--- src/rtl/pattern_generator.sv ---
// pattern_generator: serializes parallel words accepted over valid/ready onto a
// serial_pattern/enable pair. Each word is framed by enable, followed by a
// programmable number of enable-low gap cycles (none when GAP = 0).
module pattern_generator #(
  parameter int WIDTH     = 8,
  parameter bit MSB_FIRST = 1'b1,
  parameter int GAP       = 1
) (
  input  logic             clk,
  input  logic             rst,
  input  logic [WIDTH-1:0] data_in,
  input  logic             data_valid,
  output logic             data_ready,
  output logic             serial_pattern,
  output logic             enable,
  output logic             busy,
  output logic             done
);

  localparam int CW = $clog2(WIDTH);
  localparam logic [CW-1:0] CNT_LAST = CW'(WIDTH - 1);
  localparam logic [CW-1:0] CNT_ONE  = CW'(1);
  localparam logic [3:0]    GAP_M1   = (GAP > 0) ? 4'(GAP - 1) : 4'd0;

  typedef enum logic [1:0] {
    ST_IDLE  = 2'd0,
    ST_SHIFT = 2'd1,
    ST_GAP   = 2'd2
  } state_t;

  state_t           state_q, state_d;
  logic [WIDTH-1:0] shift_q, shift_d;
  logic [CW-1:0]    bit_cnt_q, bit_cnt_d;
  logic [3:0]       gap_cnt_q, gap_cnt_d;
  logic             serial_q, serial_d;
  logic             enable_q, enable_d;
  logic             busy_q, busy_d;
  logic             done_q, done_d;
  logic             ready_s;
  logic             accept_s;
  logic [WIDTH-1:0] shifted_s;

  // Bit that leaves the word first in the configured direction.
  function automatic logic first_bit(input logic [WIDTH-1:0] w);
    return MSB_FIRST ? w[WIDTH-1] : w[0];
  endfunction

  // Word advanced by one position so its next bit becomes the first bit.
  function automatic logic [WIDTH-1:0] shift_word(input logic [WIDTH-1:0] w);
    return MSB_FIRST ? {w[WIDTH-2:0], 1'b0} : {1'b0, w[WIDTH-1:1]};
  endfunction

  // Ready when idle, or on the last bit of a word when streaming without a gap.
  always_comb begin
    ready_s = 1'b0;
    if (rst) begin
      ready_s = 1'b0;
    end else if (state_q == ST_IDLE) begin
      ready_s = 1'b1;
    end else if ((state_q == ST_SHIFT) && (bit_cnt_q == '0) && (GAP == 0)) begin
      ready_s = 1'b1;
    end else begin
      ready_s = 1'b0;
    end
  end

  assign accept_s   = data_valid & ready_s;
  assign shifted_s  = shift_word(shift_q);
  assign data_ready = ready_s;

  // State and output registers; reset discards any in-flight word.
  always_ff @(posedge clk or posedge rst) begin
    if (rst) begin
      state_q   <= ST_IDLE;
      shift_q   <= '0;
      bit_cnt_q <= '0;
      gap_cnt_q <= 4'd0;
      serial_q  <= 1'b0;
      enable_q  <= 1'b0;
      busy_q    <= 1'b0;
      done_q    <= 1'b0;
    end else begin
      state_q   <= state_d;
      shift_q   <= shift_d;
      bit_cnt_q <= bit_cnt_d;
      gap_cnt_q <= gap_cnt_d;
      serial_q  <= serial_d;
      enable_q  <= enable_d;
      busy_q    <= busy_d;
      done_q    <= done_d;
    end
  end

  // Next-state selection.
  always_comb begin
    state_d = state_q;
    case (state_q)
      ST_IDLE: begin
        if (accept_s) state_d = ST_SHIFT;
        else          state_d = ST_IDLE;
      end
      ST_SHIFT: begin
        if (bit_cnt_q != '0)  state_d = ST_SHIFT;
        else if (GAP != 0)    state_d = ST_GAP;
        else if (accept_s)    state_d = ST_SHIFT;
        else                  state_d = ST_IDLE;
      end
      ST_GAP: begin
        if (gap_cnt_q == 4'd0) state_d = ST_IDLE;
        else                   state_d = ST_GAP;
      end
      default: state_d = ST_IDLE;
    endcase
  end

  // Datapath and registered-output next values.
  always_comb begin
    shift_d   = shift_q;
    bit_cnt_d = bit_cnt_q;
    gap_cnt_d = gap_cnt_q;
    serial_d  = 1'b0;
    enable_d  = 1'b0;
    done_d    = 1'b0;
    if (accept_s) begin
      shift_d   = data_in;
      bit_cnt_d = CNT_LAST;
      serial_d  = first_bit(data_in);
      enable_d  = 1'b1;
    end else if ((state_q == ST_SHIFT) && (bit_cnt_q != '0)) begin
      shift_d   = shifted_s;
      bit_cnt_d = bit_cnt_q - CNT_ONE;
      serial_d  = first_bit(shifted_s);
      enable_d  = 1'b1;
      done_d    = (bit_cnt_q == CNT_ONE);
    end else if (state_q == ST_SHIFT) begin
      gap_cnt_d = GAP_M1;
    end else if ((state_q == ST_GAP) && (gap_cnt_q != 4'd0)) begin
      gap_cnt_d = gap_cnt_q - 4'd1;
    end else begin
      gap_cnt_d = gap_cnt_q;
    end
    busy_d = (state_d != ST_IDLE);
  end

  assign serial_pattern = serial_q;
  assign enable         = enable_q;
  assign busy           = busy_q;
  assign done           = done_q;

endmodule

--- config.mk ---
export PLATFORM = ihp-sg13g2
export DESIGN_NAME = pattern_generator
export DESIGN_NICKNAME = d
export VERILOG_FILES = /design/src/rtl/pattern_generator.sv
export SDC_FILE = /design/constraint.sdc
export NUM_CORES = 1
export LEC_CHECK = 0
export BUFFER_PORTS_ARGS = -buffer_cell sg13g2_buf_4
export CAP_MARGIN = 20
export CORE_AREA = 18 18 81 84
export DETAILED_ROUTE_END_ITERATION = 10
export DIE_AREA = 0 0 99 102
export HOLD_SLACK_MARGIN = 0.08
export SYNTH_ARGS = -nofsm -noshare
export SYNTH_HDL_FRONTEND = slang
export SYNTH_SLANG_ARGS = --single-unit
--- constraint.sdc ---
create_clock -name clk -period 1.2 [get_ports clk]
set_input_delay 0.06 -clock clk [delete_from_list [all_inputs] [get_ports clk]]
set_output_delay 0.06 -clock clk [all_outputs]
set_load 0.005 [all_outputs]
# Yosys cells after proc, flatten, opt, wreduce, memory -nomap -nowiden
# Cells that the tools add are included.
# totals
reg_bits	20
inputBits	11
out_inout_bits	5
elab_cells	44
# op_classes
n_addsub	2
n_eq_ne	3
mux	18
n_bitwise	3
reduce_logical	10
# ops
operator	count
2-to-1 mux 7 bit	2
2-to-1 mux 1 bit	9
2-to-1 mux 4 bit	2
2-to-1 mux 3 bit	2
one-hot mux 2 bit (3 select lines)	1
nonzero test 2 bit	3
logical NOT 4 bit	1
2-to-1 mux 2 bit	2
nonzero test 4 bit	1
subtractor 4 x 1 -> 4 bit, second input constant	1
equality test 3 x 1 -> 1 bit, second input constant	1
AND reduction 3 bit	1
nonzero test 3 bit	1
subtractor 3 x 1 -> 3 bit, second input constant	1
equality test 2 x 1 -> 1 bit, second input constant	1
equality test 2 bit, second input constant	1
logical AND 1 bit	2
logical NOT 2 bit	1
NOT 1 bit	2
AND 1 bit	1

# Depth between registers and ports, before layout
# Gate-level depths: netlist of the first run.
# depth
word_depth	7
depth_mapped	6

# Least setup slack after synthesis of the first run
# No wires, ideal clock.
# synth_timing
kind	reg-to-reg
startpoint	reg state_q[0]
endpoint	reg shift_q[1]
setup_time_ns	0.122
arrival_ns	0.876
setup_slack_ns	0.203
stages_incl_launch_ff	7
path_buffers	2
period_less_slack_ns	0.997
path_cell_list	dfrbpq_1 -> buf_8 -> nand2b_2 -> buf_4 -> nor2_2 -> mux2_1 -> mux2_1
# synth_between
elab_chain_len	5
word_cells_on_any_way	8
classes_between	eq/ne (1); mux (3); bitwise (1); reduce/logical (3)
# synth_lines
element	line	text
from (decl)	31	state_t state_q, state_d;
from (signal assigned)	83	state_q <= state_d;
logical NOT 2 bit	58	end else if (state_q == ST_IDLE) begin
2-to-1 mux 1 bit	58	
2-to-1 mux 1 bit	56	if (rst) begin
AND 1 bit	67	assign accept_s = data_valid & ready_s;
2-to-1 mux 7 bit / nonzero test 2 bit (equally long branches)	-	
to (signal assigned)	84	shift_q <= shift_d;
to (decl)	32	logic [WIDTH-1:0] shift_q, shift_d;
# Several ways; a longest one is shown, not always the timed one.
# A chain may end at the register's enable or synchronous reset.

# Worst setup path after layout of the first run
# layout_timing
startpoint	reg state_q[1]
endpoint	reg bit_cnt_q[2]
# layout_between
elab_chain_len	5
word_cells_on_any_way	8
classes_between	eq/ne (1); mux (3); bitwise (1); reduce/logical (3)
# layout_lines
element	line	text
logical NOT 2 bit	58	
2-to-1 mux 1 bit	58	
2-to-1 mux 1 bit	56	
AND 1 bit	67	
2-to-1 mux 3 bit / nonzero test 2 bit (equally long branches)	-	
to (signal assigned)	85	bit_cnt_q <= bit_cnt_d;
to (decl)	33	logic [CW-1:0] bit_cnt_q, bit_cnt_d;
# Several ways; a longest one is shown, not always the timed one.

==> results_dict.tcl, run 1 <==
set metrics [dict create \
    status "complete, no violations" \
    nFillCells 228 \
    end_kind "flip-flop" \
    clk_latency_ps 190 \
    design.die.area_um2 10100 \
    grt_max_degree 9 \
    critPathKind "flip-flop to flip-flop" \
    crit_slowest_cell "nand2_1" \
    vias 707 \
    power.total_mw 2.19 \
    cts_sinks 19 \
    ctsRootBufferMaster "buf_2" \
    synth_warnings 1 \
    n_antenna_cell 0 \
    slew_viol_final 0 \
    drtIter0Drc 45 \
    final_cell_area_um2 2080 \
    drtAntennaViolNets 0 \
    clkTransAtPathRegs_ps 60 \
    netlist_area_um2 1670 \
    tns_ps 0 \
    r2r_cells 4 \
    cts_tree "built" \
    synth_seq_cells 19 \
    area_growth_syn_to_layout_pct 24.7 \
    synth_top_cell_area_share_pct 55.9 \
    wirelength_um 2700 \
    timing.final.setup_violations 0 \
    dp_hpwl_um 2020 \
    track_usage_pct 4.38 \
    synthTopCellsByArea "dfrbpq_1, mux2_1, nand2_1" \
    cts_setup_buffers 0 \
    finalClockSkew_ps 6.58 \
    drive_above_1_share_pct 23.1 \
    cpPeakStageDelay_ps 290 \
    firstDrtPassIters 4 \
    grt_pass1_vias 768 \
    arrival_ps 1090 \
    via_per_inst 6.04 \
    start_kind "flip-flop" \
    tightest_slew_ps 303 \
    avgSynthCellArea_um2 19.6 \
    postSynthCellCount 85 \
    hold_depth 4 \
    htreeDepth 2 \
    cp_data_required_time_ps 1260 \
    synth_nets 96 \
    crit_path_max_fanout 8 \
    core_um2 4010 \
    dpl.cell_count 103 \
    wl_per_cell_um 23.1 \
    grt_pass1_wl_um 4670 \
    tap_cells 0 \
    fin_cells 117 \
    clk_path_buf_depth 2 \
    relSlewSlack_pct 87.9 \
    fin_crit_ps 1030 \
    synth_common_cells "dfrbpq_1, mux2_1, nand2_1" \
    multi_input_area_um2 666 \
    postCtsHoldBufs 8 \
    drv_fanout 0 \
    synth_seq_area_share_pct 55.9 \
    wl_metal2_um 1590 \
    place_area_um2 1900 \
    synth.most_common_cell "dfrbpq_1" \
    maxCapViolCount 0 \
    rsz0062_at_grt "false" \
    port_buffers 15 \
    overflow 0 \
    fmax_mhz 971 \
    antenna_found_initial 0 \
    cts_inserted_buffers 5 \
    fin_crit_sh_pct 85.8 \
    synth_ff_type "dfrbpq_1" \
    synth_cell_types 24 \
    wl_metal4_um 36 \
    die_y_um 102 \
    ir_drop_mv 7.57 \
    min_path_type "input port to flip-flop" \
    path_cells "nor3_2, nand2_1, buf_1, o21ai_1" \
    num_rows 17 \
    drc 0 \
    powerDensity_nw_per_um2 1050 \
    die_x_um 99 \
    leakage_nw 133 \
    pin_count 16 \
    start_util_pct 41.5 \
    finalHoldViolCount 0 \
    cts_resized 0 \
    synth_area_leader_cell "dfrbpq_1" \
    regArea_um2 931 \
    fin_nets 129 \
    place_congestion 0.455 \
    metal3_length_um 1080 \
]
-- cells by family after synthesis --
| logic type | count (synthesis) | synth area share [%] |
|---|---|---|
| buf+inv | 7 | 4.14 |
| simple gates | 37 | 21.0 |
| compound gates | 10 | 5.88 |
| flops | 19 | 55.9 |
| mux | 12 | 13.1 |
-- registers in the layout, summed over array words and instances, names as in the netlist --
signal and cells:
bit_cnt_q 3, serial_pattern 1, busy 1, done 1, state_q 2, shift_q 7, gap_cnt_q 4
-- critical path: cells and delay by family, from the launching register on --
family                 cells  cell delay, ps
AOI/OAI and AO/OA          1              50
DFF                        1             230
buffers and inverters      1             180
and+or+nand+nor            2             440
-- layout by cell type, fill, tap and decap left out --
| cell | netlist | final |
|---|---|---|
| nand3_1 | 6 | 6 |
| or2_1 | 1 | 1 |
| a22oi_1 | 2 | 2 |
| a21o_1 | 1 | 1 |
| inv_1 | 4 | 5 |
| mux2_1 | 12 | 12 |
| buf_2 | 1 | 5 |
| nand2_1 | 9 | 9 |
| buf_4 | 1 | 15 |
| or4_2 | 1 | 1 |
| nor3_1 | 3 | 3 |
| nand2b_2 | 1 | 1 |
| a21oi_1 | 1 | 1 |
| o21ai_1 | 6 | 6 |
| or2_2 | 1 | 1 |
| and2_1 | 2 | 2 |
| nor2_1 | 3 | 3 |
| dfrbpq_1 | 19 | 19 |
| dlygate4sd3_1 | 0 | 8 |
| nor3_2 | 2 | 2 |
| buf_1 | 0 | 5 |
| nor4_1 | 3 | 3 |
| nand2b_1 | 2 | 2 |
| nor2_2 | 1 | 1 |
| nor2b_1 | 2 | 2 |
| buf_8 | 1 | 1 |
-- layout make-up --
type / instances / share of cell area (%)
clock buffers: 5 / 2.18
clock inverters: 1 / 0.262
inverters: 4 / 1.05
multi-input cells: 59 / 32.1
flip-flops and latches: 19 / 44.8
repair buffers: 29 / 19.7
-- through the flow --
step | hold slack, ps | setup slack, ps | util (%)
3_5_place_dp | 239 | 179 | 47.3
6_report | 146 | 171 | 51.8
3_3_place_gp | 239 | 225 | 47.3
2_1_floorplan | 146 | 203 | -
4_1_cts | 143 | 174 | 51.8
5_1_grt | 135 | 80.0 | 51.8
-- routing by layer --
layer   track usage (%)  up-vias  part of all wire (%)
Metal2             12.1      322                    59
Metal5                0        -                     0
Metal4                0        0                   1.3
Metal1                -      375                     -
Metal3             6.02       10                    40
-- worst paths after layout --
check / start / end / slack [ps]
min in group asynchronous: rst / shift_q[0]$_DFFE_PP0P_ / 230
worst min-delay path: data_valid / shift_q[0]$_DFFE_PP0P_ / 150
worst max register to register: state_q[1]$_DFF_PP0_ / bit_cnt_q[2]$_DFFE_PP0P_ / 170
max in group asynchronous: rst / shift_q[6]$_DFFE_PP0P_ / 700
worst max-delay path: state_q[1]$_DFF_PP0_ / bit_cnt_q[2]$_DFFE_PP0P_ / 170
worst min register to register: gap_cnt_q[3]$_DFFE_PP0P_ / gap_cnt_q[3]$_DFFE_PP0P_ / 300
-- power by group --
| part | switching [mW] | total [mW] | internal, mW |
|---|---|---|---|
| Sequential | 0.103 | 1.27 | 1.17 |
| Clock | 0.127 | 0.212 | 0.0851 |
| Combinational | 0.276 | 0.706 | 0.429 |
| Total | 0.506 | 2.19 | 1.68 |
Note: power is estimated with default switching activity, not from simulation.
==> inputs of run 2 (changes only) <==
Settings changed: CAP_MARGIN 20 to 30, CORE_AREA 18 18 81 84 to default, CORE_UTILIZATION from default to 40, DIE_AREA 0 0 99 102 to default, PLACE_DENSITY from default to 0.65.
==> results_dict.tcl, run 2 (same netlist as run 1, synthesis figures left out) <==
set metrics [dict create \
    cts_inserted_buffers 5 \
    rr_endpoint "shift_q[6]$_DFFE_PP0P_" \
    clk_latency_ps 190 \
    track_usage_pct 4.41 \
    end_kind "flip-flop" \
    tns_ps 0 \
    dp_hpwl_um 1960 \
    cts_tree "built" \
    tightest_slew_ps 283 \
    hold_depth 4 \
    dp_worst_setup_slack_ps 171 \
    place_area_um2 1890 \
    timing.final.setup_violations 0 \
    wl_per_cell_um 23.1 \
    fin_crit_sh_pct 88.2 \
    ctsRootBufferMaster "buf_2" \
    drc 0 \
    largest_reg_flops 7 \
    cp_data_required_time_ps 1270 \
    arrival_ps 1130 \
    powerDensity_nw_per_um2 1030 \
    critPathKind "flip-flop to flip-flop" \
    wirelength_um 2750 \
    via_per_inst 5.72 \
    r2r-start "state_q[1]$_DFF_PP0_" \
    leakage_nw 126 \
    top_register "shift_q" \
    maxCapViolCount 0 \
    min_from "rst" \
    core_um2 3860 \
    overflow 0 \
    clkTransAtPathRegs_ps 50 \
    r2r_cells 5 \
    htreeDepth 2 \
    design.die.area_um2 9910 \
    area_growth_syn_to_layout_pct 25.4 \
    firstDrtPassIters 4 \
    reg_top3 "shift_q: 7 flops, gap_cnt_q: 4 flops, bit_cnt_q: 3 flops" \
    clk_path_buf_depth 2 \
    cts_setup_buffers 0 \
    rsz0062_at_grt "false" \
    drtIter0Drc 43 \
    grt_pass1_wl_um 4380 \
    mostFrequentLayoutCells "dfrbpq_1, buf_4, mux2_1" \
    status "complete, no violations" \
    tap_cells 0 \
    port_buffers 15 \
    die_y_um 99.5 \
    fin_nets 131 \
    slew_viol_final 0 \
    final_common_cell "dfrbpq_1" \
    num_rows 16 \
    grt_pass1_vias 754 \
    fmax_mhz 945 \
    relSlewSlack_pct 88.7 \
    crit_path_max_fanout 6 \
    drive_above_1_share_pct 23.5 \
    n_antenna_cell 0 \
    cts_resized 0 \
    vias 681 \
    grt_max_degree 9 \
    start_util_pct 43.1 \
    pin_count 16 \
    hold-path-endpoint "busy$_DFF_PP0_" \
    worst_slack_ps 142 \
    place_congestion 0.457 \
    drtAntennaViolNets 0 \
    finalClockSkew_ps 10.4 \
    start_kind "flip-flop" \
    final_cell_area_um2 2090 \
    die_x_um 99.5 \
    rrSetupSlack_ps 140 \
    antenna_found_initial 0 \
    finalHoldViolCount 0 \
    ir_drop_mv 5.81 \
    min_path_type "input port to flip-flop" \
    drv_fanout 0 \
    cts_sinks 19 \
    holdWs_ps 140 \
    fin_crit_ps 1060 \
]
run 2: cell types whose count changed in the layout (fill, tap and decap cells not counted):
cell           delta
buf_8             -1
buf_2             +2
dlygate4sd3_1     +1
run 2: repair_timing:
item                       CTS  global route
setup endpoints to repair    0             0
hold buffers                 9             0
hold endpoints to repair     9             0
run 2: worst max-delay path by stage:
stage / startpoint / end / slack, ps / cells past startpoint
after floorplan: state_q[0]$_DFF_PP0_ / shift_q[1]$_DFFE_PP0P_ / 200 / 6
after detailed placement: state_q[1]$_DFF_PP0_ / shift_q[4]$_DFFE_PP0P_ / 170 / 5
after global routing: state_q[1]$_DFF_PP0_ / shift_q[6]$_DFFE_PP0P_ / 70 / 5
after global placement: state_q[1]$_DFF_PP0_ / shift_q[4]$_DFFE_PP0P_ / 190 / 5
after CTS: state_q[1]$_DFF_PP0_ / shift_q[6]$_DFFE_PP0P_ / 130 / 5
final: state_q[1]$_DFF_PP0_ / shift_q[6]$_DFFE_PP0P_ / 140 / 5
run 2: area by class of cell:
cell class | count | area [µm²]
fill | 211 | 1770
sequential | 19 | 931
multi-input combinational | 59 | 666
timing repair buffer | 31 | 419
clock buffer | 5 | 45.4
inverter | 4 | 21.8
clock inverter | 1 | 5.44
run 2: where the power goes:
| group | internal [mW] | total (mW) | switching [mW] |
|---|---|---|---|
| Combinational | 0.402 | 0.665 | 0.263 |
| Clock | 0.0852 | 0.213 | 0.128 |
| Sequential | 1.17 | 1.28 | 0.108 |
run 2: through the flow:
step	utilization [%]	power [mW]	std cells
floorplan	-	1.77	85
global placement	49.0	1.93	104
global route	54.1	2.28	119
detailed placement	49.0	1.93	104
finish	54.1	2.16	119
CTS	54.1	2.17	119
run 2: metal layers:
layer   track usage [%]  routed length, µm
Metal5                0                  0
Metal4                0                 50
Metal3             6.98               1130
Metal2             11.2               1570
run 2: worst max-delay path, stage by stage, from the launching register on:
cell      delay, ps
dfrbpq_1        230
nand2b_2        140
nor2_2          140
buf_2           150
mux2_1          170
mux2_1          110
==> inputs of run 3 (changes only) <==
Settings changed: CORE_AREA from default to 20 20 83 86, CORE_UTILIZATION 40 to default, DIE_AREA from default to 0 0 103 106, HOLD_SLACK_MARGIN 0.08 to 0.05, PLACE_DENSITY 0.65 to 0.68.
==> results_dict.tcl, run 3 (same netlist as run 1, synthesis figures left out) <==
set metrics [dict create \
    reg_top3 "shift_q: 7 flops, gap_cnt_q: 4 flops, bit_cnt_q: 3 flops" \
    fin_nets 130 \
    power.total_mw 2.20 \
    powerDensity_nw_per_um2 1060 \
    die_x_um 103 \
    clk_path_buf_depth 2 \
    crit_start "state_q[1]$_DFF_PP0_" \
    drtIter0Drc 48 \
    grt_pass1_vias 718 \
    dp_hpwl_um 2070 \
    place_congestion 0.472 \
    num_rows 16 \
    fin_crit_ps 1010 \
    nFillCells 194 \
    finalClockSkew_ps 6.50 \
    tap_cells 0 \
    wl_per_cell_um 23.5 \
    drive_above_1_share_pct 22.9 \
    critPathKind "flip-flop to flip-flop" \
    drtAntennaViolNets 0 \
    arrival_ps 1090 \
    clk_latency_ps 190 \
    design.die.area_um2 10900 \
    fin_crit_sh_pct 83.9 \
    ctsRootBufferMaster "buf_2" \
    die_y_um 106 \
    status "complete, no violations" \
    cpPeakStageDelay_ps 230 \
    crit_slowest_cell "dfrbpq_1" \
    cp_common_cell "mux2_1" \
    cts_inserted_buffers 5 \
    drc 0 \
    grt_max_degree 9 \
    start_kind "flip-flop" \
    core_um2 3770 \
    clkTransAtPathRegs_ps 60 \
    leakage_nw 123 \
    maxCapViolCount 0 \
    port_buffers 15 \
    largest_reg_flops 7 \
    vias 706 \
    crit_path_max_fanout 6 \
    min_from "data_valid" \
    finalHoldViolCount 0 \
    cts_resized 0 \
    timing.final.setup_violations 0 \
    cts_sinks 19 \
    n_antenna_cell 0 \
    htreeDepth 2 \
    end_kind "flip-flop" \
    fmax_mhz 993 \
    tns_ps 0 \
    cp_data_required_time_ps 1280 \
    final_common_cell "dfrbpq_1" \
    cts_setup_buffers 0 \
    slew_viol_final 0 \
    relSlewSlack_pct 88.8 \
    via_per_inst 5.98 \
    top_register "shift_q" \
    drv_fanout 0 \
    wirelength_um 2770 \
    multi_input_area_um2 666 \
    mostFrequentLayoutCells "dfrbpq_1, buf_4, mux2_1" \
    rsz0062_at_grt "false" \
    pin_count 16 \
    grt_pass1_wl_um 4480 \
    start_util_pct 44.1 \
    regArea_um2 931 \
    cts_tree "built" \
    r2r-start "state_q[1]$_DFF_PP0_" \
    ir_drop_mv 6.59 \
    tightest_slew_ps 282 \
    path_cells "nand2b_2, nor2_2, buf_8, mux2_1, mux2_1" \
    track_usage_pct 3.91 \
    overflow 0 \
    area_growth_syn_to_layout_pct 24.6 \
    min_path_type "input port to flip-flop" \
    antenna_found_initial 0 \
    firstDrtPassIters 4 \
]
==> run 3: report_power, final <==
| group | switching [mW] | internal [mW] |
|---|---|---|
| sequential | 0.110 | 1.17 |
| combinational | 0.271 | 0.429 |
| clock | 0.133 | 0.0853 |
==> run 3: critical path: cells and delay by family, from the launching register on <==
family                 cells  cell delay, ps
buffers and inverters      1             120
AND/OR/NAND/NOR            2             270
multiplexers               2             270
flip-flops                 1             230
==> run 3: repair_timing <==
| item | 4_1_cts | 5_1_grt |
|---|---|---|
| endpoints found under the hold margin | 3 | 4 |
| endpoints found under the setup margin | 0 | 0 |
| hold buffers | 3 | 4 |
==> run 3: final timing paths <==
check	cells past startpoint	slack, ps	endpoint
max	5	190	shift_q[2]$_DFFE_PP0P_
min	3	60	busy$_DFF_PP0_
max reg2reg	5	190	shift_q[2]$_DFFE_PP0P_
min reg2reg	1	290	gap_cnt_q[3]$_DFFE_PP0P_
max in group asynchronous	3	760	state_q[0]$_DFF_PP0_
min in group asynchronous	2	210	gap_cnt_q[0]$_DFFE_PP0P_
==> run 3: layout make-up <==
type / instances / area share (%)
Clock buffer: 5 / 2.19
Clock inverter: 1 / 0.262
Inverter: 4 / 1.05
Multi-Input combinational cell: 59 / 32.1
Sequential cell: 19 / 44.8
Timing Repair Buffer: 30 / 19.6
==> run 3: through the flow <==
step / setup WS (ps) / util [%] / std cells / area [µm²] / hold WS, ps
floorplan: 203 / - / 85 / 1670 / 146
finish: 193 / 55.0 / 118 / 2080 / 62.0
detailed placement: 199 / 50.6 / 105 / 1910 / 235
global route: 137 / 55.0 / 118 / 2080 / 54.9
global placement: 231 / 50.6 / 105 / 1910 / 248
CTS: 185 / 53.3 / 114 / 2010 / 50.3
==> run 3: metal layers <==
layer   track usage, %  share of wire (%)  wire length, µm  vias to the layer above
Metal3            6.06                 41             1140                       10
Metal4               0                1.6               44                        0
Metal1               -                  -                -                      381
Metal5               0                  0                0                        -
Metal2            10.2                 57             1580                      315
